### src/rtl/midi_uart_tx.sv
// MIDI OUT serializer: one byte per strobe as an 8N1 frame (start, 8 data LSB first, stop).
// Runs from the 125 kHz sample clock; CLKS_PER_BIT=4 yields the 31.25 kbaud MIDI rate.
module midi_uart_tx #(
    parameter int CLKS_PER_BIT = 4,
    parameter int DATA_BITS    = 8
) (
    input  logic                 clk,
    input  logic                 rst,
    input  logic                 tx_strobe,
    input  logic [DATA_BITS-1:0] data,
    output logic                 tx,
    output logic                 busy
);

    localparam int CNT_W = (CLKS_PER_BIT > 1) ? $clog2(CLKS_PER_BIT) : 1;
    localparam logic [CNT_W-1:0] CNT_LAST = CNT_W'(CLKS_PER_BIT - 1);
    localparam logic [2:0]       BIT_LAST = 3'(DATA_BITS - 1);

    typedef enum logic [1:0] {
        S_IDLE,
        S_START,
        S_DATA,
        S_STOP
    } state_t;

    state_t               state_q, state_d;
    logic [CNT_W-1:0]     clk_cnt_q, clk_cnt_d;
    logic [2:0]           bit_cnt_q, bit_cnt_d;
    logic [DATA_BITS-1:0] shreg_q, shreg_d;
    logic                 tx_d, busy_d;
    logic                 bit_done;

    always_ff @(posedge clk or negedge rst) begin
        if (!rst) begin
            state_q   <= S_IDLE;
            clk_cnt_q <= '0;
            bit_cnt_q <= '0;
            shreg_q   <= '0;
            tx        <= 1'b1;
            busy      <= 1'b0;
        end else begin
            state_q   <= state_d;
            clk_cnt_q <= clk_cnt_d;
            bit_cnt_q <= bit_cnt_d;
            shreg_q   <= shreg_d;
            tx        <= tx_d;
            busy      <= busy_d;
        end
    end

    // tx and busy are computed one edge ahead so both leave the block registered.
    always_comb begin
        state_d   = state_q;
        clk_cnt_d = clk_cnt_q;
        bit_cnt_d = bit_cnt_q;
        shreg_d   = shreg_q;
        tx_d      = tx;
        busy_d    = busy;
        bit_done  = (clk_cnt_q == CNT_LAST);

        if (state_q != S_IDLE) begin
            clk_cnt_d = bit_done ? '0 : clk_cnt_q + 1'b1;
        end

        case (state_q)
            S_IDLE: begin
                if (tx_strobe) begin
                    state_d   = S_START;
                    shreg_d   = data;
                    clk_cnt_d = '0;
                    bit_cnt_d = '0;
                    tx_d      = 1'b0;
                    busy_d    = 1'b1;
                end
            end
            S_START: begin
                if (bit_done) begin
                    state_d = S_DATA;
                    tx_d    = shreg_q[0];
                end
            end
            S_DATA: begin
                if (bit_done) begin
                    if (bit_cnt_q == BIT_LAST) begin
                        state_d = S_STOP;
                        tx_d    = 1'b1;
                    end else begin
                        // Next bit is shreg_q[1], i.e. bit 0 after the shift.
                        shreg_d   = shreg_q >> 1;
                        tx_d      = shreg_q[1];
                        bit_cnt_d = bit_cnt_q + 3'd1;
                    end
                end
            end
            S_STOP: begin
                if (bit_done) begin
                    state_d = S_IDLE;
                    busy_d  = 1'b0;
                end
            end
            default: begin
                state_d = S_IDLE;
                tx_d    = 1'b1;
                busy_d  = 1'b0;
            end
        endcase
    end

endmodule

### config.mk
export PLATFORM = asap7
export DESIGN_NAME = midi_uart_tx
export DESIGN_NICKNAME = d
export VERILOG_FILES = /design/src/rtl/midi_uart_tx.sv
export SDC_FILE = /design/constraint.sdc
export NUM_CORES = 1
export LEC_CHECK = 0
export BUFFER_PORTS_ARGS = -buffer_cell BUFx3_ASAP7_75t_R
export CAP_MARGIN = 15
export CORE_ASPECT_RATIO = 0.9
export CORE_MARGIN = 1.5
export CORE_UTILIZATION = 57
export CORNER = BC
export DETAILED_ROUTE_END_ITERATION = 12
export PLACE_DENSITY = 0.8
export SLEW_MARGIN = 15
export SYNTH_ARGS = -nofsm -noshare
export SYNTH_HDL_FRONTEND = slang
export SYNTH_SLANG_ARGS = --single-unit
### constraint.sdc
# times in ps, capacitances in fF
create_clock -name clk -period 200 [get_ports clk]
set_input_delay 30 -clock clk [delete_from_list [all_inputs] [get_ports clk]]
set_output_delay 30 -clock clk [all_outputs]
set_load 1 [all_outputs]
==> Word-level counts from Yosys, hierarchy flattened <==
Cells that the tools add are included.
{ "classes": {"add_sub_neg": 2, "eq_ne": 11, "mux": 26, "reduce_logical": 9} }
{ "op_table": {"columns": ["op", "n"], "rows": [
  ["8-bit two-way mux", 3],
  ["2-bit two-way mux", 9],
  ["8-bit one-hot mux with 2 select lines", 1],
  ["2-bit != test (second input constant)", 6],
  ["3-bit two-way mux", 3],
  ["2-bit one-hot mux with 4 select lines", 1],
  ["4-bit AND reduction", 2],
  ["2-bit == test (second input constant)", 3],
  ["1-bit two-way mux", 6],
  ["3-bit one-hot mux with 2 select lines", 1],
  ["2-bit nonzero test", 3],
  ["5-bit AND reduction", 1],
  ["3-bit by 1-bit adder with 3-bit output (second input constant)", 1],
  ["3-bit == test (second input constant)", 1],
  ["1-bit one-hot mux with 3 select lines", 1],
  ["3-bit AND reduction", 1],
  ["3-bit nonzero test", 1],
  ["2-bit by 1-bit adder with 2-bit output (second input constant)", 1],
  ["2-bit by 1-bit == test with 1-bit output (second input constant)", 1],
  ["2-bit zero test", 1],
  ["1-bit one-hot mux with 2 select lines", 1]
]} }
{ "totals": {"ff_bits": 17, "inputBits": 11} }

==> Longest topological paths before layout <==
Gate-level depths: netlist of the first run.
{ "logic_depth": {"word_depth": 5, "ltp_mapped": 6, "ltp_nobuf": 4} }

==> Worst setup path after synthesis of the first run <==
No wires, ideal clock.
{ "synth_path": {"path_type": "reg-to-reg", "start": "register state_q[0]", "end": "register bit_cnt_q[0]", "setup_ps": 14.9, "t_arrival_ps": 150.6, "slack_ps": 34.5, "stages_incl_launch_ff": 7, "n_path_buf": 2, "cell_sequence": "DFFASRHQNx1 -> BUFx6f -> INVx5 -> OR5x1 -> BUFx6f -> OA211x2 -> NOR2x2"} }
{ "synth_via": {"elab_chain_cells": 3, "word_cells_on_any_way": 8, "classes_between": "eq/ne: 4; mux: 1; reduce/logical: 3"} }
{ "synth_rtl": {"columns": ["element", "line_no", "text"], "rows": [
  ["start, declared", "26", "state_t state_q, state_d;"],
  ["start signal, assigned", "42", "state_q <= state_d;"],
  ["2-bit == test or 2-bit zero test (tied branches)", "65", "case (state_q)"],
  ["2-bit != test (no line) or 2-bit nonzero test (tied branches)", null, null],
  ["4-bit AND reduction (no line)", null, null],
  ["end signal, assigned", "44", "bit_cnt_q <= bit_cnt_d;"],
  ["end, declared", "28", "logic [2:0] bit_cnt_q, bit_cnt_d;"]
]} }
Several ways; a longest one is shown, not always the timed one.
A chain may end at the register's enable or synchronous reset.

==> Worst setup path in the final report of the first run <==
{ "layout_path": {"start": "register state_q[1]", "end": "register bit_cnt_q[0]"} }
The elaborated chain is that of the path after synthesis.

==> results of run 1 <==
placed cells by master, fill, tap and decap left out, types with 3 or more instances in the layout:
cell	count
AO21x1_ASAP7_75t_R	18
DFFASRHQNx1_ASAP7_75t_R	17
TIEHIx1_ASAP7_75t_R	17
BUFx3_ASAP7_75t_R	16
INVx1_ASAP7_75t_R	14
AND3x1_ASAP7_75t_R	10
OA21x2_ASAP7_75t_R	7
NAND2x1_ASAP7_75t_R	5
OR3x1_ASAP7_75t_R	5
BUFx2_ASAP7_75t_R	5
NOR2x1_ASAP7_75t_R	4
AOI21x1_ASAP7_75t_R	3
through the flow:
stage | worst slack, ps | power, uW | instances | area, um2 | util [%]
6_report | 5.12 | 758 | 171 | 17.3 | 71.4
4_1_cts | 6.56 | 758 | 171 | 17.3 | 71.4
3_5_place_dp | 9.98 | 694 | 166 | 17.0 | 69.9
3_3_place_gp | 13.0 | 688 | 166 | 17.0 | 69.9
5_1_grt | 0.0787 | 784 | 171 | 17.3 | 71.4
2_1_floorplan | 34.5 | 649 | 122 | 15.3 | -
cells in the mapped netlist:
master	number	area, um2
AND2x2_ASAP7_75t_R	1	0.0875
AND3x1_ASAP7_75t_R	10	0.875
AND4x1_ASAP7_75t_R	1	0.102
AO21x1_ASAP7_75t_R	18	1.57
AO22x2_ASAP7_75t_R	1	0.146
AOI211x1_ASAP7_75t_R	1	0.175
AOI21x1_ASAP7_75t_R	3	0.350
AOI22x1_ASAP7_75t_R	1	0.146
BUFx2_ASAP7_75t_R	1	0.0729
BUFx3_ASAP7_75t_R	2	0.175
BUFx6f_ASAP7_75t_R	3	0.437
DFFASRHQNx1_ASAP7_75t_R	17	6.44
INVx1_ASAP7_75t_R	14	0.612
INVx2_ASAP7_75t_R	1	0.0583
INVx5_ASAP7_75t_R	1	0.102
NAND2x1_ASAP7_75t_R	5	0.437
NAND2x2_ASAP7_75t_R	1	0.146
NOR2x1_ASAP7_75t_R	4	0.350
NOR2x2_ASAP7_75t_R	1	0.146
NOR3x1_ASAP7_75t_R	1	0.160
OA211x2_ASAP7_75t_R	1	0.117
OA21x2_ASAP7_75t_R	7	0.714
OAI21x1_ASAP7_75t_R	1	0.117
OR3x1_ASAP7_75t_R	5	0.437
OR4x1_ASAP7_75t_R	1	0.102
OR5x1_ASAP7_75t_R	1	0.117
TIEHIx1_ASAP7_75t_R	1	0.0437
XNOR2x2_ASAP7_75t_R	1	0.160
XOR2x2_ASAP7_75t_R	1	0.160
routing by layer:
layer / share of wire [%] / GRT usage, % / wire length [um]
M2: 35 / 12.0 / 90
M3: 47 / 9.12 / 120
M4: 11 / 1.22 / 29
M5: 5.5 / 2.36 / 14
M6: 0 / 0 / 0
M7: 0 / 0 / 0
critical path, stage by stage (launching register included):
cell and delay [ps]:
DFFASRHQNx1_ASAP7_75t_R 66, OR5x1_ASAP7_75t_R 62, OA211x2_ASAP7_75t_R 46, NOR2x2_ASAP7_75t_R 8
registers in the layout (all words and copies together), names as in the netlist:
register / flops
shreg_q: 8
bit_cnt_q: 3
clk_cnt_q: 2
state_q: 2
busy: 1
tx: 1
area by class of cell:
cell class / instances / area (um2) / area share [%]
multi-input cells: 66 / 6.62 / 38.2
flip-flops and latches: 17 / 6.44 / 37.2
repair buffers: 17 / 1.47 / 8.49
well taps: 34 / 0.991 / 5.72
inverters: 16 / 0.773 / 4.46
tie cells: 17 / 0.744 / 4.29
clock buffers: 4 / 0.292 / 1.68
power by group:
part           switching, uW  leakage [uW]  internal [uW]  total, uW
Combinational            205       0.00587            206        411
Clock                   39.7      0.000174           26.7       66.4
Sequential              50.8       0.00202            230        281
Total                    296       0.00807            463        758
cells by family after synthesis:
| family | Yosys count | synth area share [%] |
|---|---|---|
| XOR/XNOR | 2 | 2.20 |
| flip-flops | 17 | 44.2 |
| AND/OR/NAND/NOR | 31 | 20.3 |
| buffers and inverters | 22 | 10.0 |
| AO/OA/AOI/OAI | 33 | 22.9 |
| other | 1 | 0.300 |
worst paths after layout:
check	slack [ps]	end	cells after the start
setup reg to reg	5	bit_cnt_q[0]	3
min in group asynchronous	8	state_q[0]	2
max in group asynchronous	169	tx	2
setup / recovery	5	bit_cnt_q[0]	3
hold reg to reg	40	shreg_q[0]	1
hold / removal	8	shreg_q[7]	2
==> implementation parameters, run 1 <==
Parameter                              Value

Status
  Outcome ... finished, final reports clean

Critical path
  CP Data Required Time ... 220 ps
  Highest fanout seen on the critical path ... 10
  Worst endpoint data arrival time ... 215 ps
  Crit start category ... register
  Startpoint of the lowest-slack register-to-register path ... state_q[1]
  Critical path origin ... state_q[1]
  WS Path Type ... reg2reg
  Type of destination of the critical path ... register

Clock network
  Buffer cell driving the clock tree root ... BUFx2_ASAP7_75t_R
  Clock buffers created by TritonCTS ... 3
  Clk pin slew, worst setup/hold paths ... approximately 21 ps
  Maximum clock insertion buffer count ... 2
  Number of buffers added for setup after CTS ... 0
  Clock tree from TritonCTS ... built
  CTS H-tree depth ... 1
  Hold bufs inserted after CTS ... 1
  Count of cells resized by post-cts repair ... 0
  Clk Latency, worst-skew pair ... 32 ps
  Number of clock sinks ... 17

Worst hold path
  HP Start ... data[7]
  Path type of the worst min-delay path ... in2reg

GRT
  Maximum number of pins on one net before global-route repair ... 18
  GRT overflow ... 0
  Via count of the first global-routing pass ... 959
  All-layer global routing usage ... 5.03%
  Global-route wire length before repair ... ~420 um

Cells and area
  Filler Cells Inserted ... about 120
  Share of cells above drive strength 1 ... 27.0%
  Area growth from synthesis to final layout ... 19.0%
  Total inserted antenna cells ... 0
  Final Net Count ... 149

Drt
  Post-DRT Antenna Nets ... 0
  Vias per Instance ... 6.12
  Drt first-iter violations ... 17
  DRT Wirelength ... 254 um
  DR DRC count ... 0
  WL per Instance ... 1.49 um
  Total vias in the final route ... approximately 1,000
  Pre-Repair DR Iteration Count ... 3

Run
  Reported max-cap violation count ... 0

Logic synthesis
  Post-synthesis sequential area ratio ... 44.2%
  Distinct cell type count after synthesis ... 29
  Synth warn ... 1
  Yosys reg bits ... 17
  Synth Instances ... 106
  Total standard cell area after synthesis ... 14.6 um2
  Average footprint of a synthesized cell ... 0.137 um2

Floorplan
  Core area ... between 20 and 25 um2
  Horizontal die dimension ... 8.33 um
  Die boundary height ... 7.80 um
  Ports placed on the boundary ... 13
  Floorplan die area ... 64.9 um2
  Standard-cell row count ... 17
  Starting density of the core ... 60.0%

Timing
  Setup total negative slack ... 0 ps
  Slew of the pin with the lowest slew margin ... 75.4 ps
  Number of failing hold endpoints at the final stage ... 0
  Unrepaired setup endpoints after global routing ... no
  Count of endpoints failing setup in the final report ... 0
  Worst-case headroom to the max-slew limit ... 76.4%
  Maximum clock skew at final layout ... 2.24 ps
  Tcrit/Tclk final ... 97.4%
  Max Fclk ... 5.13 GHz
  Final Critical Period ... 195 ps
  Final max-slew violation count ... 0
  Tightest hold margin ... 7.54 ps

Place
  Number of port buffers ... 12
  Placer's final routability congestion estimate ... 0.491
  HPWL reported at the end of detailed placement ... 187 um

Power and ir drop
  Total leakage power ... 0.00807 uW
  Maximum vdd drop ... between 0.01 and 0.015 V
  P per Cell Area ... 43,700 nW/um2
Note: power is estimated with default switching activity, not from simulation.
==> inputs of run 2 (changes only) <==
--- a/config.mk
+++ b/config.mk
@@ -7,7 +7,6 @@
 export LEC_CHECK = 0
 export BUFFER_PORTS_ARGS = -buffer_cell BUFx3_ASAP7_75t_R
 export CAP_MARGIN = 15
-export CORE_ASPECT_RATIO = 0.9
 export CORE_MARGIN = 1.5
 export CORE_UTILIZATION = 57
 export CORNER = BC
==> run 2 against run 1 <==
  * Non-clock buffer count rose by 1
  * Worst setup slack better by 4.4 ps
  * Worst hold slack lost 1.2 ps
  * Via count unchanged
  * Clock power up 45%
==> implementation parameters, run 2 (synthesis results as in run 1) <==
Parameter                              Value

Critical path
  Cell breakdown of the critical path ... NAND2x1 -> AOI21x1 -> NAND2x2 -> OA21x2
  Biggest cell delay along the critical path ... 65 ps
  WS Path Type ... reg2reg
  Worst endpoint data arrival time ... 211 ps
  Type of destination of the critical path ... register
  Highest fanout seen on the critical path ... 12
  Startpoint of the lowest-slack register-to-register path ... state_q[1]
  CP Data Required Time ... around 220 ps
  Critical path origin ... state_q[1]
  Slowest library cell on the worst path ... DFFASRHQNx1_ASAP7_75t_R
  Crit start category ... register

Worst hold path
  Path type of the worst min-delay path ... in2async

Power and ir drop
  Total power draw ... 792 uW
  Total leakage power ... 0.00841 uW
  Maximum vdd drop ... 0.0154 V
  P per Cell Area ... between 40,000 and 50,000 nW/um2

Clock network
  CTS H-tree depth ... 1
  Hold bufs inserted after CTS ... 1
  Number of buffers added for setup after CTS ... 0
  Number of clock sinks ... 17
  Buffer cell driving the clock tree root ... BUFx2_ASAP7_75t_R
  Clk Latency, worst-skew pair ... 33 ps
  Count of cells resized by post-cts repair ... 0
  Clock buffers created by TritonCTS ... 3
  Clk pin slew, worst setup/hold paths ... about 23 ps
  Clock tree from TritonCTS ... built
  Maximum clock insertion buffer count ... 2

Cells and area
  Total inserted antenna cells ... 0
  Top library cells by usage in the layout, fill and taps aside ... AO21x1_ASAP7_75t_R (18), DFFASRHQNx1_ASAP7_75t_R (17), TIEHIx1_ASAP7_75t_R (17), BUFx3_ASAP7_75t_R (17), INVx1_ASAP7_75t_R (14)
  Biggest regs ... shreg_q x8, bit_cnt_q x3
  Share of cells above drive strength 1 ... 27.5%
  Most flop-heavy register ... shreg_q
  Final instance area ... 17.6 um2
  Area growth from synthesis to final layout ... 21.1%
  Most common cell after layout, fill and taps aside ... AO21x1_ASAP7_75t_R
  Final Net Count ... 150
  Max FFs per register ... 8
  Number of standard cells in the final layout excluding fillers ... 174

Drt
  WL per Instance ... 1.51 um
  DR DRC count ... 0
  Post-DRT Antenna Nets ... 0
  Pre-Repair DR Iteration Count ... 2
  Post-route M2 wirelength ... 94 um
  Wire length on M3 ... around 140 um
  Drt first-iter violations ... 44
  Vias per Instance ... ~6.0
  DRT Wirelength ... 263 um
  Total vias in the final route ... between 1,000 and 1,500
  M4 wire length ... 24 um

Timing
  Maximum clock skew at final layout ... 2.51 ps
  Final max-slew violation count ... 0
  Unrepaired setup endpoints after global routing ... no
  Setup total negative slack ... 0 ps
  Worst setup margin ... 9.52 ps
  Final Critical Period ... 190 ps
  Slew of the pin with the lowest slew margin ... 74.3 ps
  Count of endpoints failing setup in the final report ... 0
  Max Fclk ... 5.25 GHz
  Number of failing hold endpoints at the final stage ... 0
  Tcrit/Tclk final ... 95.2%
  Worst-case headroom to the max-slew limit ... 76.8%

GRT
  Via count of the first global-routing pass ... 976
  Maximum number of pins on one net before global-route repair ... 18
  GRT overflow ... 0
  All-layer global routing usage ... 5.16%
  Global-route wire length before repair ... 444 um

Floorplan
  Core area ... 24.4 um2
  Standard-cell row count ... 18
  Die boundary height ... approximately 8.1 um
  Ports placed on the boundary ... 13
  Horizontal die dimension ... 8.06 um
  Starting density of the core ... 59.7%
  Floorplan die area ... between 60 and 70 um2

Place
  Worst setup slack after placement ... 17.0 ps
  Placer's final routability congestion estimate ... between 0.4 and 0.5
  Number of port buffers ... 12
  HPWL reported at the end of detailed placement ... 200 um
  Post-placement cell area ... 17.1 um2
  Cells after DPL ... around 170

Status
  Outcome ... finished, final reports clean

Run
  Reported max-cap violation count ... 0
-- run 2: critical path, delay by kind of cell (launching register included) --
family          cells  cell delay [ps]
compound gates      2               56
simple gates        2               54
flops               1               65
-- run 2: final timing paths --
check	to	slack [ps]	cells past startpoint
max in group asynchronous	tx	170	2
min reg2reg	shreg_q[0]	40	1
max reg2reg	shreg_q[1]	10	4
max	shreg_q[1]	10	4
min in group clk	shreg_q[7]	6	2
min	shreg_q[4]	6	2
-- run 2: through the flow --
stage | hold WS [ps] | util [%]
floorplan | 4.21 | -
global placement | 34.0 | 70.1
detailed placement | 33.7 | 70.1
CTS | 6.35 | 72.3
global route | 5.49 | 72.3
finish | 6.36 | 72.3
-- run 2: layout make-up --
type,instances,area [um2]
inverters,16,0.773
multi-input cells,66,6.62
tie cells,17,0.744
flip-flops and latches,17,6.44
well taps,36,1.05
repair buffers,18,1.56
clock buffers,4,0.452
fillers,133,6.77
-- run 2: power by group --
| group | total, uW | internal [uW] | switching [uW] |
|---|---|---|---|
| clock | 96.2 | 54.0 | 42.2 |
| sequential | 281 | 230 | 51.2 |
| combinational | 415 | 206 | 208 |
-- run 2: per-layer routing --
layer / track usage (%) / vias up / share of wire (%)
M3: 10.4 / 61 / 51
M5: 1.89 / 0 / 3.4
M7: 0 / - / 0
M1: - / 401 / -
M6: 0 / 0 / 0
M2: 11.2 / 572 / 36
M4: 1.67 / 13 / 9.1
==> inputs of run 3 (changes only) <==
--- a/config.mk
+++ b/config.mk
@@ -12,6 +12,7 @@
 export CORNER = BC
 export DETAILED_ROUTE_END_ITERATION = 12
 export PLACE_DENSITY = 0.8
+export SETUP_SLACK_MARGIN = 10.0
 export SLEW_MARGIN = 15
 export SYNTH_ARGS = -nofsm -noshare
 export SYNTH_HDL_FRONTEND = slang
==> run 3 against run 2 <==
  * Global-route usage unchanged
  * Count of clock-buffer cells in the layout did not move
  * Sequential power barely moved
  * Die area unchanged
  * First-iteration DRC count is 45% lower
  * Maximum frequency is 6.1% higher
  * Clock power about the same
  * Non-clock buffer count up 2
  * Largest cell class unchanged
==> implementation parameters, run 3 (synthesis results as in run 1) <==
Parameter                              Value

Cells and area
  Area growth from synthesis to final layout ... 22.3%
  Most common cell after layout, fill and taps aside ... BUFx3_ASAP7_75t_R
  Final instance area ... between 15 and 20 um2
  Top library cells by usage in the layout, fill and taps aside ... BUFx3_ASAP7_75t_R (19), AO21x1_ASAP7_75t_R (18), DFFASRHQNx1_ASAP7_75t_R (17), TIEHIx1_ASAP7_75t_R (17), INVx1_ASAP7_75t_R (14)
  Combined flip-flop and latch cell area ... between 6 and 7 um2
  Share of cells above drive strength 1 ... 28.6%
  Biggest regs ... shreg_q x8, bit_cnt_q x3
  Final Net Count ... between 150 and 200
  Most flop-heavy register ... shreg_q
  Filler Cells Inserted ... 131
  Max FFs per register ... 8
  Multi-input logic area ... 6.62 um2
  Total inserted antenna cells ... 0

Drt
  DRT Wirelength ... between 200 and 300 um
  WL per Instance ... approximately 1.5 um
  DR DRC count ... 0
  Vias per Instance ... about 6.1
  Drt first-iter violations ... 24
  Post-DRT Antenna Nets ... 0
  Pre-Repair DR Iteration Count ... 2
  Total vias in the final route ... 1,066

Worst hold path
  Path type of the worst min-delay path ... in2reg

Clock network
  Maximum clock insertion buffer count ... 2
  CTS H-tree depth ... 1
  Count of cells resized by post-cts repair ... 0
  Buffer cell driving the clock tree root ... BUFx2_ASAP7_75t_R
  Clock tree from TritonCTS ... built
  Clk Latency, worst-skew pair ... 33 ps
  Clock buffers created by TritonCTS ... 3
  Number of clock sinks ... 17
  Clk pin slew, worst setup/hold paths ... 23 ps

GRT
  Global-route wire length before repair ... 444 um
  Maximum number of pins on one net before global-route repair ... 18
  All-layer global routing usage ... around 5.2%
  GR Layer Usage M2 ... approximately 11%
  M3 usage ... 10.4%
  GRT overflow ... 0
  M4 routing resource usage after global routing ... 1.67%
  Via count of the first global-routing pass ... 976
  Most used routing layer in global routing ... M2

Floorplan
  Die boundary height ... 8.06 um
  Horizontal die dimension ... 8.06 um
  Starting density of the core ... 59.7%
  Standard-cell row count ... 18
  Floorplan die area ... 64.9 um2
  Ports placed on the boundary ... 13
  Core area ... 24.4 um2

Power and ir drop
  Switching part of the total ... between 30% and 40%
  Maximum vdd drop ... 0.0154 V
  Internal power contribution ... 499 uW
  P_sw ... 304 uW
  Combinational power share ... around 53%
  Clk network pwr share ... 12.0%
  Total leakage power ... 0.00854 uW
  Portion of total power attributed to sequential cells ... 34.6%
  P per Cell Area ... 45,100 nW/um2

Critical path
  Type of destination of the critical path ... register
  WS Path Type ... reg2reg
  Highest fanout seen on the critical path ... 12
  Worst endpoint data arrival time ... 201 ps
  CP Data Required Time ... 221 ps
  Cell breakdown of the critical path ... NAND2x1 -> AOI21x1 -> NAND2x2 -> OA21x2
  Biggest cell delay along the critical path ... 58 ps
  Crit start category ... register
  Slowest library cell on the worst path ... DFFASRHQNx1_ASAP7_75t_R

Timing
  Count of endpoints failing setup in the final report ... 0
  Worst-case headroom to the max-slew limit ... 76.8%
  Final max-slew violation count ... 0
  Unrepaired setup endpoints after global routing ... no
  Number of failing hold endpoints at the final stage ... 0
  Setup total negative slack ... 0 ps
  Worst setup margin ... a little over 20 ps
  Maximum clock skew at final layout ... around 2.5 ps
  Slew of the pin with the lowest slew margin ... 74.3 ps
  Final Critical Period ... roughly 180 ps
  Max Fclk ... 5.57 GHz
  Tcrit/Tclk final ... 89.8%

Status
  Outcome ... finished, final reports clean

Place
  Placer's final routability congestion estimate ... 0.481
  Number of port buffers ... 12
  HPWL reported at the end of detailed placement ... 200 um
  Worst setup slack after placement ... 17.0 ps
  Post-placement cell area ... around 17 um2

Run
  Reported max-cap violation count ... 0
[run 3: cell types whose count changed in the layout (fill, tap and decap cells not counted), sizes merged]
| cell | delta |
|---|---|
| BUF | +2 |
[run 3: final cells by class]
type                    count  area share (%)
clock buffers               4            2.54
inverters                  16            4.34
well taps                  36            5.89
repair buffers             20            9.74
tie cells                  17            4.17
multi-input cells          66            37.2
flip-flops and latches     17            36.2
[run 3: stage by stage]
stage	hold slack, ps	utilization [%]	total power (uW)	std cells
5_1_grt	5.52	73.0	828	176
3_5_place_dp	33.7	70.1	697	169
4_1_cts	6.35	72.3	792	174
3_3_place_gp	34.0	70.1	689	169
6_report	6.48	73.0	804	176
2_1_floorplan	4.21	-	649	122
[run 3: critical path, delay by kind of cell (launching register included)]
kind,cells,cell delay [ps]
and+or+nand+nor,2,51
AOI/OAI and AO/OA,2,55
DFF,1,58
[run 3: routing by layer]
| layer | routed length, um | part of all wire (%) | vias up |
|---|---|---|---|
| M1 | - | - | 405 |
| M2 | 89 | 34 | 564 |
| M3 | 136 | 51 | 84 |
| M4 | 30 | 11 | 13 |
| M5 | 8 | 3.0 | 0 |
| M6 | 0 | 0 | 0 |
| M7 | 0 | 0 | - |
[run 3: path summary, 6_finish.rpt]
path / endpoint / start / slack, ps / depth (start not counted)
worst max-delay path: shreg_q[1] / state_q[1] / 20 / 4
worst min register to register: shreg_q[0] / shreg_q[0] / 40 / 1
max in group asynchronous: tx / rst / 169 / 2
worst max register to register: shreg_q[1] / state_q[1] / 20 / 4
worst min-delay path: shreg_q[7] / data[7] / 6 / 2
min in group asynchronous: shreg_q[4] / rst / 6 / 2
[run 3: timing repair]
| action | in CTS | in global routing |
|---|---|---|
| hold buffers | 1 | 0 |
| setup endpoints to repair | 0 | 7 |
| setup buffers | 0 | 2 |
| endpoints found under the hold margin | 17 | 0 |
[run 3: power by group through the flow]
| stage | clock network, uW | logic (uW) | registers (uW) |
|---|---|---|---|
| finish | 96.3 | 430 | 278 |
| global route | 99.9 | 447 | 281 |
| global placement | 0 | 406 | 283 |
| detailed placement | 0 | 412 | 285 |
| CTS | 96.6 | 414 | 281 |
| floorplan | 0 | 377 | 271 |
